$ cat config.mk
export PLATFORM = ihp-sg13g2
export DESIGN_NAME = pipeline_stall_controller
export DESIGN_NICKNAME = d
export VERILOG_FILES = /design/src/rtl/pipeline_stall_controller.sv
export SDC_FILE = /design/constraint.sdc
export NUM_CORES = 1
export LEC_CHECK = 0
export BUFFER_PORTS_ARGS = -buffer_cell sg13g2_buf_2
export CORE_MARGIN = 20
export CORE_UTILIZATION = 55
export CTS_BUF_LIST = sg13g2_buf_4 sg13g2_buf_8
export CTS_CLUSTER_SIZE = 5
export DETAILED_ROUTE_END_ITERATION = 10
export PLACE_DENSITY = 0.85
export SYNTH_ARGS = -nofsm -noshare
export SYNTH_HDL_FRONTEND = slang
export SYNTH_SLANG_ARGS = --single-unit
$ cat constraint.sdc
create_clock -name clk -period 3.55 [get_ports clk]
set_input_delay 0.355 -clock clk [delete_from_list [all_inputs] [get_ports clk]]
set_output_delay 0.355 -clock clk [all_outputs]
set_load 0.01 [all_outputs]
$ cat src/rtl/pipeline_stall_controller.sv
// rtl/pipeline_stall_controller.sv - hazard, memory-wait and flush sequencer for the 5-stage pipeline
module pipeline_stall_controller #(
    parameter int MEM_TIMEOUT  = 64,
    parameter int FLUSH_CYCLES = 1,
    parameter int CNT_W        = 16
) (
    input  logic             clk,
    input  logic             rst,
    input  logic             cpu_en,
    input  logic [4:0]       id_rsAddr,
    input  logic [4:0]       id_rtAddr,
    input  logic             id_usesRs,
    input  logic             id_usesRt,
    input  logic [4:0]       ex_registerWriteAddress,
    input  logic             ex_ifWriteRegsFile,
    input  logic             ex_memOutOrAluOutWriteBackToRegFile,
    input  logic             mem_req,
    input  logic             mem_ready,
    input  logic             except_req,
    input  logic             eret_req,
    output logic             id_shouldStall,
    output logic             pc_hold,
    output logic             ifid_hold,
    output logic             pipe_en,
    output logic             exceptClear,
    output logic             eret_clearSignal,
    output logic             mem_timeout,
    output logic [CNT_W-1:0] stall_cycles
);

    localparam int WAIT_W  = (MEM_TIMEOUT > 2) ? $clog2(MEM_TIMEOUT) : 1;
    localparam int FLUSH_W = $clog2(FLUSH_CYCLES + 1);
    localparam logic [WAIT_W-1:0]  WAIT_LAST  = WAIT_W'(MEM_TIMEOUT - 1);
    localparam logic [FLUSH_W-1:0] FLUSH_LOAD = FLUSH_W'(FLUSH_CYCLES);

    typedef enum logic [1:0] {
        RUN      = 2'd0,
        MEM_WAIT = 2'd1,
        FLUSH    = 2'd2
    } state_t;

    state_t             state;
    logic [WAIT_W-1:0]  waitCnt;
    logic [FLUSH_W-1:0] flushCnt;

    logic active;
    logic loadUse;
    logic stallBubble;
    logic holdFront;
    logic memStall;
    logic exClr;
    logic erClr;
    logic timeoutHit;

    // Reset and cpu_en both mask every decision so nothing fires while frozen.
    assign active  = cpu_en & rst;
    assign loadUse = ex_memOutOrAluOutWriteBackToRegFile & ex_ifWriteRegsFile
                   & (ex_registerWriteAddress != 5'd0)
                   & ((id_usesRs & (id_rsAddr == ex_registerWriteAddress))
                    | (id_usesRt & (id_rtAddr == ex_registerWriteAddress)));

    always_comb begin
        stallBubble = 1'b0;
        holdFront   = 1'b0;
        memStall    = 1'b0;
        exClr       = 1'b0;
        erClr       = 1'b0;
        timeoutHit  = 1'b0;
        if (active) begin
            case (state)
                RUN: begin
                    if (except_req) begin
                        exClr = 1'b1;
                    end else if (eret_req) begin
                        erClr = 1'b1;
                    end else if (mem_req && !mem_ready) begin
                        memStall  = 1'b1;
                        holdFront = 1'b1;
                    end else if (loadUse) begin
                        stallBubble = 1'b1;
                        holdFront   = 1'b1;
                    end
                end
                MEM_WAIT: begin
                    if (!mem_ready) begin
                        memStall  = 1'b1;
                        holdFront = 1'b1;
                        if (waitCnt == WAIT_LAST) begin
                            timeoutHit = 1'b1;
                            exClr      = 1'b1;
                        end
                    end
                end
                FLUSH: begin
                    stallBubble = 1'b1;
                    if (except_req) begin
                        exClr = 1'b1;
                    end else if (eret_req) begin
                        erClr = 1'b1;
                    end
                end
                default: ;
            endcase
        end
    end

    assign id_shouldStall   = stallBubble;
    assign pc_hold          = holdFront;
    assign ifid_hold        = holdFront;
    assign pipe_en          = cpu_en & ~memStall;
    assign exceptClear      = exClr;
    assign eret_clearSignal = erClr;

    always_ff @(posedge clk or negedge rst) begin
        if (!rst) begin
            state        <= RUN;
            waitCnt      <= '0;
            flushCnt     <= '0;
            mem_timeout  <= 1'b0;
            stall_cycles <= '0;
        end else if (cpu_en) begin
            if ((stallBubble || memStall || holdFront) && (stall_cycles != {CNT_W{1'b1}})) begin
                stall_cycles <= stall_cycles + 1'b1;
            end
            case (state)
                RUN: begin
                    if (exClr || erClr) begin
                        state    <= FLUSH;
                        flushCnt <= FLUSH_LOAD;
                    end else if (memStall) begin
                        state   <= MEM_WAIT;
                        waitCnt <= '0;
                    end
                end
                MEM_WAIT: begin
                    if (mem_ready) begin
                        state <= RUN;
                    end else if (timeoutHit) begin
                        mem_timeout <= 1'b1;
                        state       <= FLUSH;
                        flushCnt    <= FLUSH_LOAD;
                    end else begin
                        waitCnt <= waitCnt + 1'b1;
                    end
                end
                FLUSH: begin
                    if (exClr || erClr) begin
                        flushCnt <= FLUSH_LOAD;
                    end else if (flushCnt <= FLUSH_W'(1)) begin
                        flushCnt <= '0;
                        state    <= RUN;
                    end else begin
                        flushCnt <= flushCnt - 1'b1;
                    end
                end
                default: state <= RUN;
            endcase
        end
    end

endmodule

* After elaboration in Yosys (flattened, before gate mapping)
Cells that the tools add are included.
** Word-level totals
- Bits in registers :: 25
- Output and inout bits :: 23
- Logic and storage cells :: 82
** Cells by class
- Mux-type cells :: 39
- Reductions and logical operators :: 14
- Add/subtract/negate cells :: 2
- Equality and inequality tests :: 13
- Bitwise gates (word level) :: 10
** Operators with widths (number)
- $mux W1 :: 24
- $mux W6 :: 4
- $add A16 B1 Y16 const B :: 1
- $ne A16 B16 Y1 const B :: 1
- $pmux W6 S2 :: 1
- $eq A5 B5 Y1 :: 2
- $mux W2 :: 5
- $ne A2 B2 Y1 const B :: 5
- $pmux W1 S2 :: 4
- $reduce_and A4 Y1 :: 2
- $and A1 B1 Y1 :: 7
- $add A6 B1 Y6 const B :: 1
- $eq A6 B6 Y1 const B :: 1
- $ne A3 B3 Y1 const B :: 2
- $pmux W2 S3 :: 1
- $reduce_and A6 Y1 :: 1
- $reduce_bool A5 Y1 :: 1
- $logic_or A1 B1 Y1 :: 3
- $eq A2 B1 Y1 const B :: 1
- $eq A2 B2 Y1 const B :: 1
- $logic_and A1 B1 Y1 :: 2
- $logic_not A2 Y1 :: 1
- $not A1 Y1 :: 2
- $reduce_and A2 Y1 :: 1
- 4 further kinds :: 4

* Logic depth before layout (Yosys ltp)
Gate-level depths: netlist (run 1).
- Depth in word-level cells :: 14
- Gate-level depth with buffers :: 7

* Least setup slack after synthesis (run 1)
OpenSTA, ideal clock, no wires.
- Path type :: input to register
- From :: in ex_registerWriteAddress[2]
- To :: reg stall_cycles[11]
- Arrival :: 1.318 ns
- Required time :: 3.426 ns
- Path slack :: 2.108 ns
- Stages on the path :: 7
- Cell sequence :: xor2_1 nor4_2 a22oi_1 o21ai_1 buf_8 nand4_1 xnor2_1
** On the way
- Longest elaborated chain between the ends :: 14
- Elaborated cells on any way between the ends :: 23
- Classes of those cells :: eq/ne (2); mux (11); bitwise (5); reduce/logical (5)
** RTL lines
- start: declaration :: RTL line 14 : input logic [4:0] ex_registerWriteAddress,
- $eq A5 B5 Y1 (on tied branches) :: RTL line 59, 60
- $and A1 B1 Y1 (on tied branches) :: RTL line 59, 60
- $or A1 B1 Y1 :: RTL line 60 : | (id_usesRt & (id_rtAddr == ex_registerWriteAddress)));
- $and A1 B1 Y1 * :: RTL line 59 : & ((id_usesRs & (id_rsAddr == ex_registerWriteAddress))
- $mux W1 * :: RTL line 79 : end else if (loadUse) begin
- $mux W1 :: RTL line 76 : end else if (mem_req && !mem_ready) begin
- $mux W1 :: RTL line 74 : end else if (eret_req) begin
- $mux W1 :: RTL line 72 : if (except_req) begin
- $pmux W1 S2 :: RTL line 70 : case (state)
- $mux W1 :: RTL line 69 : if (active) begin
- $logic_or A1 B1 Y1 :: RTL line 122 : if ((stallBubble || memStall || holdFront) && (stall_cycles != {CNT_W{1'b1}})) begin
- $logic_or A1 B1 Y1 * :: RTL line 122
- $logic_and A1 B1 Y1 * :: RTL line 122
- $reduce_and A2 Y1 (no line) *
- end signal: assignment :: RTL line 123 : stall_cycles <= stall_cycles + 1'b1;
- end: declaration :: RTL line 28 : output logic [CNT_W-1:0] stall_cycles
Mark *: on every way between the ends. The rest lies on a longest branch, timed or not.
A chain may end at the register's enable or synchronous reset.

* Worst setup path in the final report (run 1)
- From :: in rst
- To :: reg stall_cycles[13]
** On the way
- Longest elaborated chain between the ends :: 6
- Elaborated cells on any way between the ends :: 8
- Classes of those cells :: mux (3); bitwise (1); reduce/logical (4)
** RTL lines
- start: declaration :: RTL line 8 : input logic rst,
- $and A1 B1 Y1 * :: RTL line 56 : assign active = cpu_en & rst;
- $mux W1 :: RTL line 69
- $logic_or A1 B1 Y1 :: RTL line 122
- $logic_or A1 B1 Y1 * :: RTL line 122
- $logic_and A1 B1 Y1 * :: RTL line 122
- $reduce_and A2 Y1 (no line) *
Marks and branches as above.

==> summary.txt, run 1 <==
CTS
  – Number of levels in the clock H-tree: 2
  – Cts repair resizes: 0
  – Clock transition at the registers of the reported paths: around 50 ps
  – Clock root cell: sg13g2_buf_4
  – Number of clock sinks seen by CTS: 25
  – Clock insertion delay at the later pin of the skew report: approximately 190 ps
  – TritonCTS buffer count: 5
  – Post-CTS setup-driven buffer insertion count: 0
  – TritonCTS clock tree: done
  – Number of buffers on the longest clock path: 2
  – Post-CTS Hold Fix Bufs: 0

Synth
  – Netlist area before placement: approximately 2700 um2
  – Sequential share of the synthesized area: 0.454
  – Leading cell types by count after synthesis: 25 x sg13g2_dfrbpq_1, 15 x sg13g2_xnor2_1, 12 x sg13g2_nand3_1
  – Post-synth top area share: 0.454
  – Mapped Nets: ~190
  – Top cells by area, synth: sg13g2_dfrbpq_1 45%, sg13g2_xnor2_1 8.1%, sg13g2_xor2_1 4.3%
  – Count leader, synth: sg13g2_dfrbpq_1
  – Cell variety after synth: 28
  – Number of warnings issued by yosys: 1
  – Average cell area after synthesis: roughly 17 um2
  – Predominant post-synthesis flop cell: sg13g2_dfrbpq_1
  – Flop and latch count out of synthesis: 25
  – Area leader, netlist: sg13g2_dfrbpq_1
  – Post-Syn Instances: approximately 160

Worst hold path
  – Kind of path behind the tightest hold check: reg -> reg
  – Beginning of the worst hold path: stall_cycles[6]

Critical path
  – Crit path depth: 8
  – Startpoint of the worst register-to-register path: stall_cycles[2]
  – R2r endpoint: stall_cycles[8]
  – Critical path startpoint category: input port
  – Reg2Reg Depth: 7
  – Buffering stage count on the worst path with inverters included: 2
  – Launching element of the worst setup path: rst
  – Crit Path Max Fanout: 8
  – Critical path's largest stage delay: ~350 ps
  – Worst Path Arrival: around 1700 ps
  – Crit. End Element: flop
  – Reg-to-reg slack, setup: around 1900 ps
  – Worst Path Required: 3620 ps
  – Crit path kind: in -> reg
  – Worst Setup EP: stall_cycles[13]
  – Critical Path Slowest Stage Cell: sg13g2_o21ai_1
  – Cell family with the largest share of critical-path delay: simple AND/OR/NAND/NOR gates
  – Cells along the critical path: buf_2, nand2_2, nor2_2, nand4_1, o21ai_1, buf_1, nand2_1, mux2_1

STA
  – Number of pins with negative max-slew slack in the final report: 0
  – Final Cycle Share: 0.459
  – Final Hold Viols: 0
  – RSZ-0062 raised after global routing: no
  – Max-slew headroom at the worst pin: 0.843
  – Setup violation total in the final timing report: 0
  – Setup_tns: 0 ps
  – Post-layout min period: ~1600 ps
  – Achievable frequency: 614 MHz
  – Slew of the pin with the lowest slew margin: roughly 400 ps
  – Number of max-fanout violations in the final report: 0
  – Hold Worst Slack: 296 ps
  – Layout Skew: ~9.5 ps

Finish
  – Number of inserted diodes: 0
  – Sequential cell area: 1220 um2
  – Final Non-Filler Cells: between 200 and 250
  – Area growth from synthesis to final layout: 19.4%
  – Number of fill cells: 211
  – Area occupied by multi-input gates: approximately 1400 um2
  – Utilization of the core after routing: 0.720
  – Fraction of final layout cells with drive strength greater than 1: 0.262
  – Net count reported at finish: around 250
  – Final instance area: ~3200 um2

Floorplan
  – Area enclosed by the die boundary: roughly 12000 um2
  – Number of I/O pins: 49
  – Number of core rows: 17
  – Chip Width: between 100 and 150 um
  – Die height: around 110 um
  – Initial cell density of the core: 0.604
  – Number of well taps: 0
  – Core region area: about 4500 um2

Run
  – Number of max-cap violations: 0

Routing
  – Routed vias/inst: between 6 and 7
  – Number of detailed-routing iterations run before antenna repair: 4
  – Wire length reported by the detailed router: about 5.3 mm
  – First DRT Iteration DRCs: 65
  – DRC violations left: 0
  – Vias: about 1400
  – DRT antenna net count: 0
  – Routed wire length per instance: ~24 um

Placed design
  – Instance area after placement: 3130 um2
  – DP Wirelength: about 4.5 mm
  – PortBufs: 48
  – GPL Wtd Cong: 0.508
  – Placed instance count: between 200 and 250

Global routing
  – Overall Global Routing Usage: 0.0623
  – Largest net degree at the start of global routing: 9
  – GRT Residual Overflow: 0
  – Vias in the first global route: roughly 1300
  – Global-route wire length before repair: 8.52 mm
  – Number of antenna violations at the first check in global routing: 0

Power
  – Leakage component of the power: 0.0952 uW
  – PwrDens: between 150 and 200 nW/um2
  – Largest voltage drop on the vdd net: 0.00447 V

Status
  – Result of the run: complete, no violations
## logic make-up after synthesis
group / synth area share
compound gates: 0.0967
xor+xnor: 0.124
buf+inv: 0.0336
flops: 0.454
mux: 0.0134
simple gates: 0.279
## worst register-to-register path, stage by stage, from the launching register on
cell	delay (ps)
sg13g2_dfrbpq_1	220
sg13g2_and4_1	200
sg13g2_nand4_1	150
sg13g2_nor2_1	170
sg13g2_nand4_1	320
sg13g2_buf_1	210
sg13g2_nand4_1	90
sg13g2_xnor2_1	110
## worst min path at each step
stage	end	slack, ps	cells past startpoint
6_report	stall_cycles[6]	300	1
5_1_grt	stall_cycles[6]	310	1
4_1_cts	stall_cycles[3]	300	1
3_5_place_dp	stall_cycles[12]	280	1
3_3_place_gp	stall_cycles[12]	280	1
2_1_floorplan	waitCnt[5]	270	1
## area by class of cell
| type | instances | share of cell area |
|---|---|---|
| Inverter | 7 | 0.0118 |
| Multi-Input combinational cell | 126 | 0.430 |
| Clock buffer | 5 | 0.0225 |
| Sequential cell | 25 | 0.380 |
| Clock inverter | 3 | 0.00507 |
| Timing Repair Buffer | 55 | 0.151 |
## power by group
part	internal [uW]	switching (uW)	total, uW
sequential	416	19.6	436
combinational	39.9	39.3	79.3
clock	54.6	58.6	113
## sequential cells by signal, summed over array words and instances, names as in the netlist
signal	flops
stall_cycles	16
mem_timeout	1
waitCnt	6
state	2
## routing by layer
layer,vias up,GRT usage,routed length (um)
Metal5,-,0,26
Metal4,2,0,137
Metal3,32,0.0801,1890
Metal2,609,0.183,3240
Metal1,708,-,-
## cell usage in the layout (no fill, tap or decap), types with 2 or more instances in the layout
master,Yosys,routed
sg13g2_buf_2,0,48
sg13g2_dfrbpq_1,25,25
sg13g2_xnor2_1,15,15
sg13g2_nand3_1,12,12
sg13g2_o21ai_1,11,11
sg13g2_inv_1,7,10
sg13g2_nand2_1,9,9
sg13g2_nor2_1,9,9
sg13g2_a21o_1,8,8
sg13g2_xor2_1,8,8
sg13g2_nand4_1,8,8
sg13g2_nand2b_1,7,7
sg13g2_buf_1,2,7
sg13g2_and2_1,6,6
sg13g2_nor4_1,5,5
sg13g2_buf_4,1,5
sg13g2_nor3_1,4,4
sg13g2_and3_1,3,3
sg13g2_and4_1,3,3
sg13g2_nor4_2,3,3
sg13g2_a22oi_1,3,3
sg13g2_a21oi_1,3,3
sg13g2_or2_1,3,3
sg13g2_mux2_1,2,2
## per-stage QoR
step / setup slack [ps] / power [uW]
6_report: 1920 / 629
5_1_grt: 1760 / 647
4_1_cts: 1960 / 631
3_5_place_dp: 1770 / 519
3_3_place_gp: 1820 / 515
2_1_floorplan: 2110 / 476
Power figures use the tool's default switching activity.
==> inputs of run 2 (changes only) <==
ABC_AREA = 1   (was unset)
CORE_UTILIZATION = 49   (was 55)
PLACE_DENSITY = 0.79   (was 0.85)
clock period = 1.34 ns   (was 3.55 ns; I/O delays follow)
==> run 2 against run 1 <==
The flow now finishes with violations (setup timing). Clock-buffer cell count did not move. Register-to-register slack got worse by 2100 ps. Clock skew fell by 4.4 ps. Sequential cell count did not move. Critical path depth rose by 3. Sequential power rose to 2.9 times the previous value. Setup slack got worse by 2100 ps. Clock power rose to 2.8 times the previous value. Area after synthesis rose by 7.3%. Hold slack got worse by 38 ps. Via count rose by 31%. First-iteration DRC count rose by 55%. Largest cell class unchanged.
==> summary.txt, run 2 <==
CTS
  – Number of buffers on the longest clock path: 2
  – Number of levels in the clock H-tree: 2
  – Clock insertion delay at the later pin of the skew report: around 190 ps
  – Clock transition at the registers of the reported paths: 50 ps
  – TritonCTS buffer count: 5
  – Post-CTS Hold Fix Bufs: 0
  – Clock root cell: sg13g2_buf_4
  – TritonCTS clock tree: done
  – Number of clock sinks seen by CTS: 25

STA
  – Post-layout min period: around 1500 ps
  – Hold Worst Slack: between 200 and 300 ps
  – Number of max-fanout violations in the final report: 0
  – Number of pins with negative max-slew slack in the final report: 0
  – RSZ-0062 raised after global routing: yes
  – Layout Skew: 5.08 ps
  – Achievable frequency: 668 MHz
  – Setup_tns: -2020 ps
  – Final Cycle Share: 1.12
  – Max-slew headroom at the worst pin: 0.909
  – Final Hold Viols: 0
  – Slew of the pin with the lowest slew margin: 229 ps
  – Setup violation total in the final timing report: 16
  – Crit path setup slack, layout: -157 ps

Critical path
  – Worst path most repeated cell: sg13g2_nor3_2
  – Cell family with the largest share of critical-path delay: simple AND/OR/NAND/NOR gates
  – Crit Path Max Fanout: 5
  – Cells along the critical path: inv_2, nor3_2, nand4_1, nor3_2, nand4_1, buf_2, nor3_2, nand3_1, buf_2, nand3_1, nand2_1
  – Critical Path Slowest Stage Cell: sg13g2_dfrbpq_2
  – Critical path startpoint category: flop
  – Buffering stage count on the worst path with inverters included: 3
  – Crit path kind: reg -> reg
  – Crit. End Element: flop
  – Critical path's largest stage delay: around 200 ps
  – Worst Path Required: around 1400 ps
  – Worst Path Arrival: 1580 ps

Finish
  – Largest register FFs: 16
  – Number of inserted diodes: 0
  – Fraction of final layout cells with drive strength greater than 1: 0.278
  – Top register by number of flip-flops: stall_cycles
  – Area growth from synthesis to final layout: 33.7%
  – Most frequent cells in the layout: 56 x sg13g2_buf_2, 43 x sg13g2_buf_1, 42 x sg13g2_nand3_1
  – Commonest non-fill, non-tap cell in the layout: sg13g2_buf_2
  – Final Non-Filler Cells: 320
  – Net count reported at finish: 345
  – Registers with the most flip-flops: stall_cycles (16), waitCnt (6), state (2)

Routing
  – DRC violations left: 0
  – First DRT Iteration DRCs: between 100 and 150
  – Wire length reported by the detailed router: around 6.7 mm
  – Routed wire length per instance: ~21 um
  – DRT antenna net count: 0
  – Routed vias/inst: between 5 and 6
  – Number of detailed-routing iterations run before antenna repair: 4
  – Vias: approximately 1800

Synth
  – Area leader, netlist: sg13g2_dfrbpq_1
  – Predominant post-synthesis flop cell: sg13g2_dfrbpq_1
  – Flop and latch count out of synthesis: 25
  – Top cells by area, synth: sg13g2_dfrbpq_1 42%, sg13g2_nand3_1 13%, sg13g2_nand2_1 7.0%
  – Netlist area before placement: about 2900 um2
  – Post-synth top area share: 0.423
  – Count leader, synth: sg13g2_nand3_1
  – Leading cell types by count after synthesis: 42 x sg13g2_nand3_1, 29 x sg13g2_inv_1, 28 x sg13g2_nand2_1
  – Average cell area after synthesis: approximately 13 um2
  – Post-Syn Instances: 216
  – Sequential share of the synthesized area: 0.423
  – Mapped Nets: between 200 and 250
  – Number of warnings issued by yosys: 1
  – Cell variety after synth: 22

Placed design
  – GPL Wtd Cong: roughly 0.5
  – PortBufs: 48
  – DP Wirelength: between 5 and 6 mm
  – Placed instance count: about 300
  – Worst setup timing slack at the placement stage: -156 ps

Floorplan
  – Number of well taps: 0
  – Core region area: about 5500 um2
  – Number of I/O pins: between 40 and 50
  – Chip Width: 117 um
  – Number of core rows: 19
  – Area enclosed by the die boundary: between 10000 and 15000 um2
  – Initial cell density of the core: 0.528
  – Die height: 117 um

Global routing
  – Number of antenna violations at the first check in global routing: 0
  – Largest net degree at the start of global routing: 9
  – Global-route wire length before repair: between 10 and 15 mm
  – Vias in the first global route: 1742
  – Overall Global Routing Usage: 0.0658
  – GRT Residual Overflow: 0

Power
  – Largest voltage drop on the vdd net: 0.00441 V
  – Leakage component of the power: around 0.12 uW
  – PwrDens: slightly below 600 nW/um2

Status
  – Result of the run: complete, but fails checks
  – Violations in the final reports: setup timing

Worst hold path
  – Kind of path behind the tightest hold check: in -> async

Run
  – Number of max-cap violations: 0
run 2: cell count changes after synthesis, sizes merged, moves of 5 or more:
cell / before / now
a21o: 8 / 2
a21oi: 3 / 12
and2: 6 / 0
inv: 7 / 29
nand2: 10 / 29
nand3: 12 / 42
nor2: 10 / 18
nor2b: 1 / 12
nor4: 8 / 3
xnor2: 15 / 8
run 2: path summary, 6_finish.rpt:
check / startpoint / endpoint / slack (ps) / depth (start not counted)
min in group clk: mem_timeout / mem_timeout / 290 / 1
min reg2reg: mem_timeout / mem_timeout / 290 / 1
max reg2reg: stall_cycles[2] / stall_cycles[4] / -160 / 11
min: rst / mem_timeout / 260 / 2
max: stall_cycles[2] / stall_cycles[4] / -160 / 11
max in group asynchronous: rst / stall_cycles[4] / 550 / 4
run 2: metrics by stage:
stage / total power (uW) / area, um2 / utilization
floorplan: 1580 / 2900 / -
global placement: 1800 / 3580 / 0.654
detailed placement: 1820 / 3580 / 0.654
CTS: 2140 / 3730 / 0.681
global route: 2350 / 3870 / 0.706
finish: 2240 / 3870 / 0.706
run 2: layout make-up:
class | count | area (um2)
clock buffer | 5 | 72.6
clock inverter | 3 | 16.3
fill | 272 | 1610
inverter | 29 | 167
multi-input combinational | 156 | 1490
sequential | 25 | 1230
timing repair buffer | 102 | 891
run 2: logic make-up (layout without fill, tap and decap cells):
group / Yosys count / after routing / share of synthesized area
DFF: 25 / 25 / 0.423
AOI/OAI and AO/OA: 23 / 23 / 0.0764
xor gates and xnor gates: 12 / 12 / 0.0602
buffers and inverters: 35 / 139 / 0.0777
and+or+nand+nor: 121 / 121 / 0.363
run 2: what timing repair did:
item	CTS	global route
setup endpoints to repair	16	29
resized for setup	8	23
pin swaps	7	9
setup buffers	6	7
run 2: report_power, final:
part | internal (uW) | total (uW) | switching, uW
Clock | 145 | 315 | 170
Combinational | 299 | 676 | 377
Sequential | 1200 | 1250 | 47.0
run 2: routing by layer:
metal   up-vias  track usage  share of wire  wire length (um)
Metal4        0      0.00310          0.050               330
Metal1      936            -              -                 -
Metal3       59       0.0931           0.40              2630
Metal5        -            0              0                 0
Metal2      772        0.178           0.56              3700
==> inputs of run 3 (changes only) <==
CORE_UTILIZATION = 25   (was 49)
PLACE_DENSITY = unset   (was 0.79)
==> run 3 against run 2 <==
The flow still finishes with violations (setup timing). Global-route usage is 2.5 points lower. Critical path depth stayed put. Setup slack better by 43 ps. Via count is 5.1% lower. Die area is 60% higher. Final area is 0.80% lower. Sequential cell count stayed put. Clock power is 3% lower. Highest routed layer unchanged.
==> summary.txt, run 3 (synthesis results as in run 2) <==
Power
  – Pwr Total: 2180 uW
  – Largest voltage drop on the vdd net: 0.00518 V
  – PwrDens: 568 nW/um2
  – Leakage component of the power: around 0.46 uW

Finish
  – Top register by number of flip-flops: stall_cycles
  – Most frequent cells in the layout: 55 x sg13g2_buf_2, 42 x sg13g2_nand3_1, 39 x sg13g2_buf_1
  – Registers with the most flip-flops: stall_cycles (16), waitCnt (6), state (2)
  – Area growth from synthesis to final layout: 32.6%
  – Final Non-Filler Cells: approximately 320
  – Commonest non-fill, non-tap cell in the layout: sg13g2_buf_2
  – Fraction of final layout cells with drive strength greater than 1: 0.266
  – Net count reported at finish: approximately 340
  – Final instance area: between 3000 and 4000 um2
  – Number of inserted diodes: 0
  – Number of fill cells: a little over 700
  – Largest register FFs: 16

STA
  – Slew of the pin with the lowest slew margin: 239 ps
  – Final Hold Viols: 0
  – Setup_tns: -1490 ps
  – RSZ-0062 raised after global routing: yes
  – Crit path setup slack, layout: -114 ps
  – Number of max-fanout violations in the final report: 0
  – Setup violation total in the final timing report: 16
  – Layout Skew: around 4.4 ps
  – Final Cycle Share: 1.08
  – Hold Worst Slack: about 270 ps
  – Number of pins with negative max-slew slack in the final report: 0
  – Max-slew headroom at the worst pin: 0.905
  – Post-layout min period: between 1000 and 1500 ps
  – Achievable frequency: 688 MHz

Floorplan
  – Chip Width: about 150 um
  – Number of well taps: 0
  – Initial cell density of the core: 0.265
  – Number of I/O pins: about 50
  – Number of core rows: 27
  – Core region area: 10900 um2
  – Area enclosed by the die boundary: 21800 um2
  – Die height: approximately 150 um

Global routing
  – Largest net degree at the start of global routing: 9
  – GRT Residual Overflow: 0
  – Global-route wire length before repair: between 9 and 10 mm
  – Number of antenna violations at the first check in global routing: 0
  – Vias in the first global route: around 1700
  – Overall Global Routing Usage: 0.0405

CTS
  – Post-CTS Hold Fix Bufs: 0
  – Number of clock sinks seen by CTS: 25
  – Clock root cell: sg13g2_buf_4
  – Number of buffers on the longest clock path: 2
  – TritonCTS buffer count: 5
  – TritonCTS clock tree: done
  – Number of levels in the clock H-tree: 2
  – Clock insertion delay at the later pin of the skew report: approximately 190 ps
  – Clock transition at the registers of the reported paths: around 40 ps

Critical path
  – Crit Path Max Fanout: 6
  – Worst Path Arrival: between 1500 and 2000 ps
  – Reg2Reg Depth: 11
  – Crit path kind: reg -> reg
  – Buffering stage count on the worst path with inverters included: 2
  – Cell family with the largest share of critical-path delay: simple AND/OR/NAND/NOR gates
  – Crit path depth: 11
  – Crit. End Element: flop
  – Cells along the critical path: nand2_2, nor3_2, nand4_1, nor3_2, nand4_1, buf_2, nor3_2, nand3_1, buf_2, nand3_1, nand2_1
  – Critical path's largest stage delay: 200 ps
  – Worst path most repeated cell: sg13g2_nor3_2
  – Critical path startpoint category: flop
  – Critical Path Slowest Stage Cell: sg13g2_dfrbpq_2
  – Worst Path Required: roughly 1400 ps

Placed design
  – Instance area after placement: about 3600 um2
  – GPL Wtd Cong: approximately 0.47
  – Placed instance count: just over 300
  – DP Wirelength: between 5 and 6 mm
  – PortBufs: 48

Routing
  – Vias: roughly 1700
  – DRC violations left: 0
  – Wire length on Metal4: around 120 um
  – Routed length on Metal2: just over 4 mm
  – First DRT Iteration DRCs: 52
  – Number of detailed-routing iterations run before antenna repair: 4
  – Routed vias/inst: around 5.3
  – DRT antenna net count: 0
  – Wire length reported by the detailed router: between 6 and 7 mm
  – Routed wire length per instance: 20.8 um
  – Routed wire length on Metal3: 2.41 mm

Run
  – Number of max-cap violations: 0

Status
  – Violations in the final reports: setup timing
  – Result of the run: complete, but fails checks

Worst hold path
  – Hold Path Depth: 5
  – Kind of path behind the tightest hold check: in -> reg
## run 3: changes by cell type in the layout (fill, tap and decap cells not counted), sizes merged
cell	previous run	this run
buf	107	103
## run 3: area by class of cell
class / instances / area, um2 / area share
clock buffers: 5 / 72.6 / 0.0189
flip-flops and latches: 25 / 1230 / 0.320
repair buffers: 98 / 858 / 0.223
inverters: 29 / 160 / 0.0416
clock inverters: 3 / 16.3 / 0.00425
multi-input cells: 156 / 1500 / 0.392
## run 3: through the flow
| step | utilization | setup WS [ps] |
|---|---|---|
| floorplan | - | -305 |
| global placement | 0.330 | -42.6 |
| detailed placement | 0.330 | -154 |
| CTS | 0.343 | -91.2 |
| global route | 0.352 | -271 |
| finish | 0.352 | -114 |
## run 3: worst paths after layout
kind / start / end / slack (ps)
worst min-delay path: cpu_en / waitCnt[3] / 270
worst max-delay path: stall_cycles[1] / stall_cycles[2] / -110
worst min register to register: mem_timeout / mem_timeout / 280
max in group asynchronous: rst / state[0] / 510
min in group asynchronous: rst / stall_cycles[7] / 380
worst max register to register: stall_cycles[1] / stall_cycles[2] / -110
## run 3: timing repair
item                       CTS  global route
setup buffers                2             4
pin swaps                    0             4
setup endpoints to repair   16            29
hold endpoints to repair     0             0
gates resized for setup      6            13
## run 3: power breakdown
part	internal, uW	switching (uW)	total, uW
sequential	1200	40.3	1240
combinational	281	357	637
clock	145	160	305
total	1620	557	2180
## run 3: metal layers
metal / up-vias / GRT usage / part of all wire
Metal5: - / 0 / 0
Metal4: 0 / 0 / 0.018
Metal3: 31 / 0.0569 / 0.37
Metal2: 717 / 0.112 / 0.61
Metal1: 929 / - / -
## run 3: worst register-to-register path: cells and delay by family, from the launching register on
kind,cells,stage delay [ps]
buffers and inverters,2,250
DFF,1,200
and+or+nand+nor,9,890
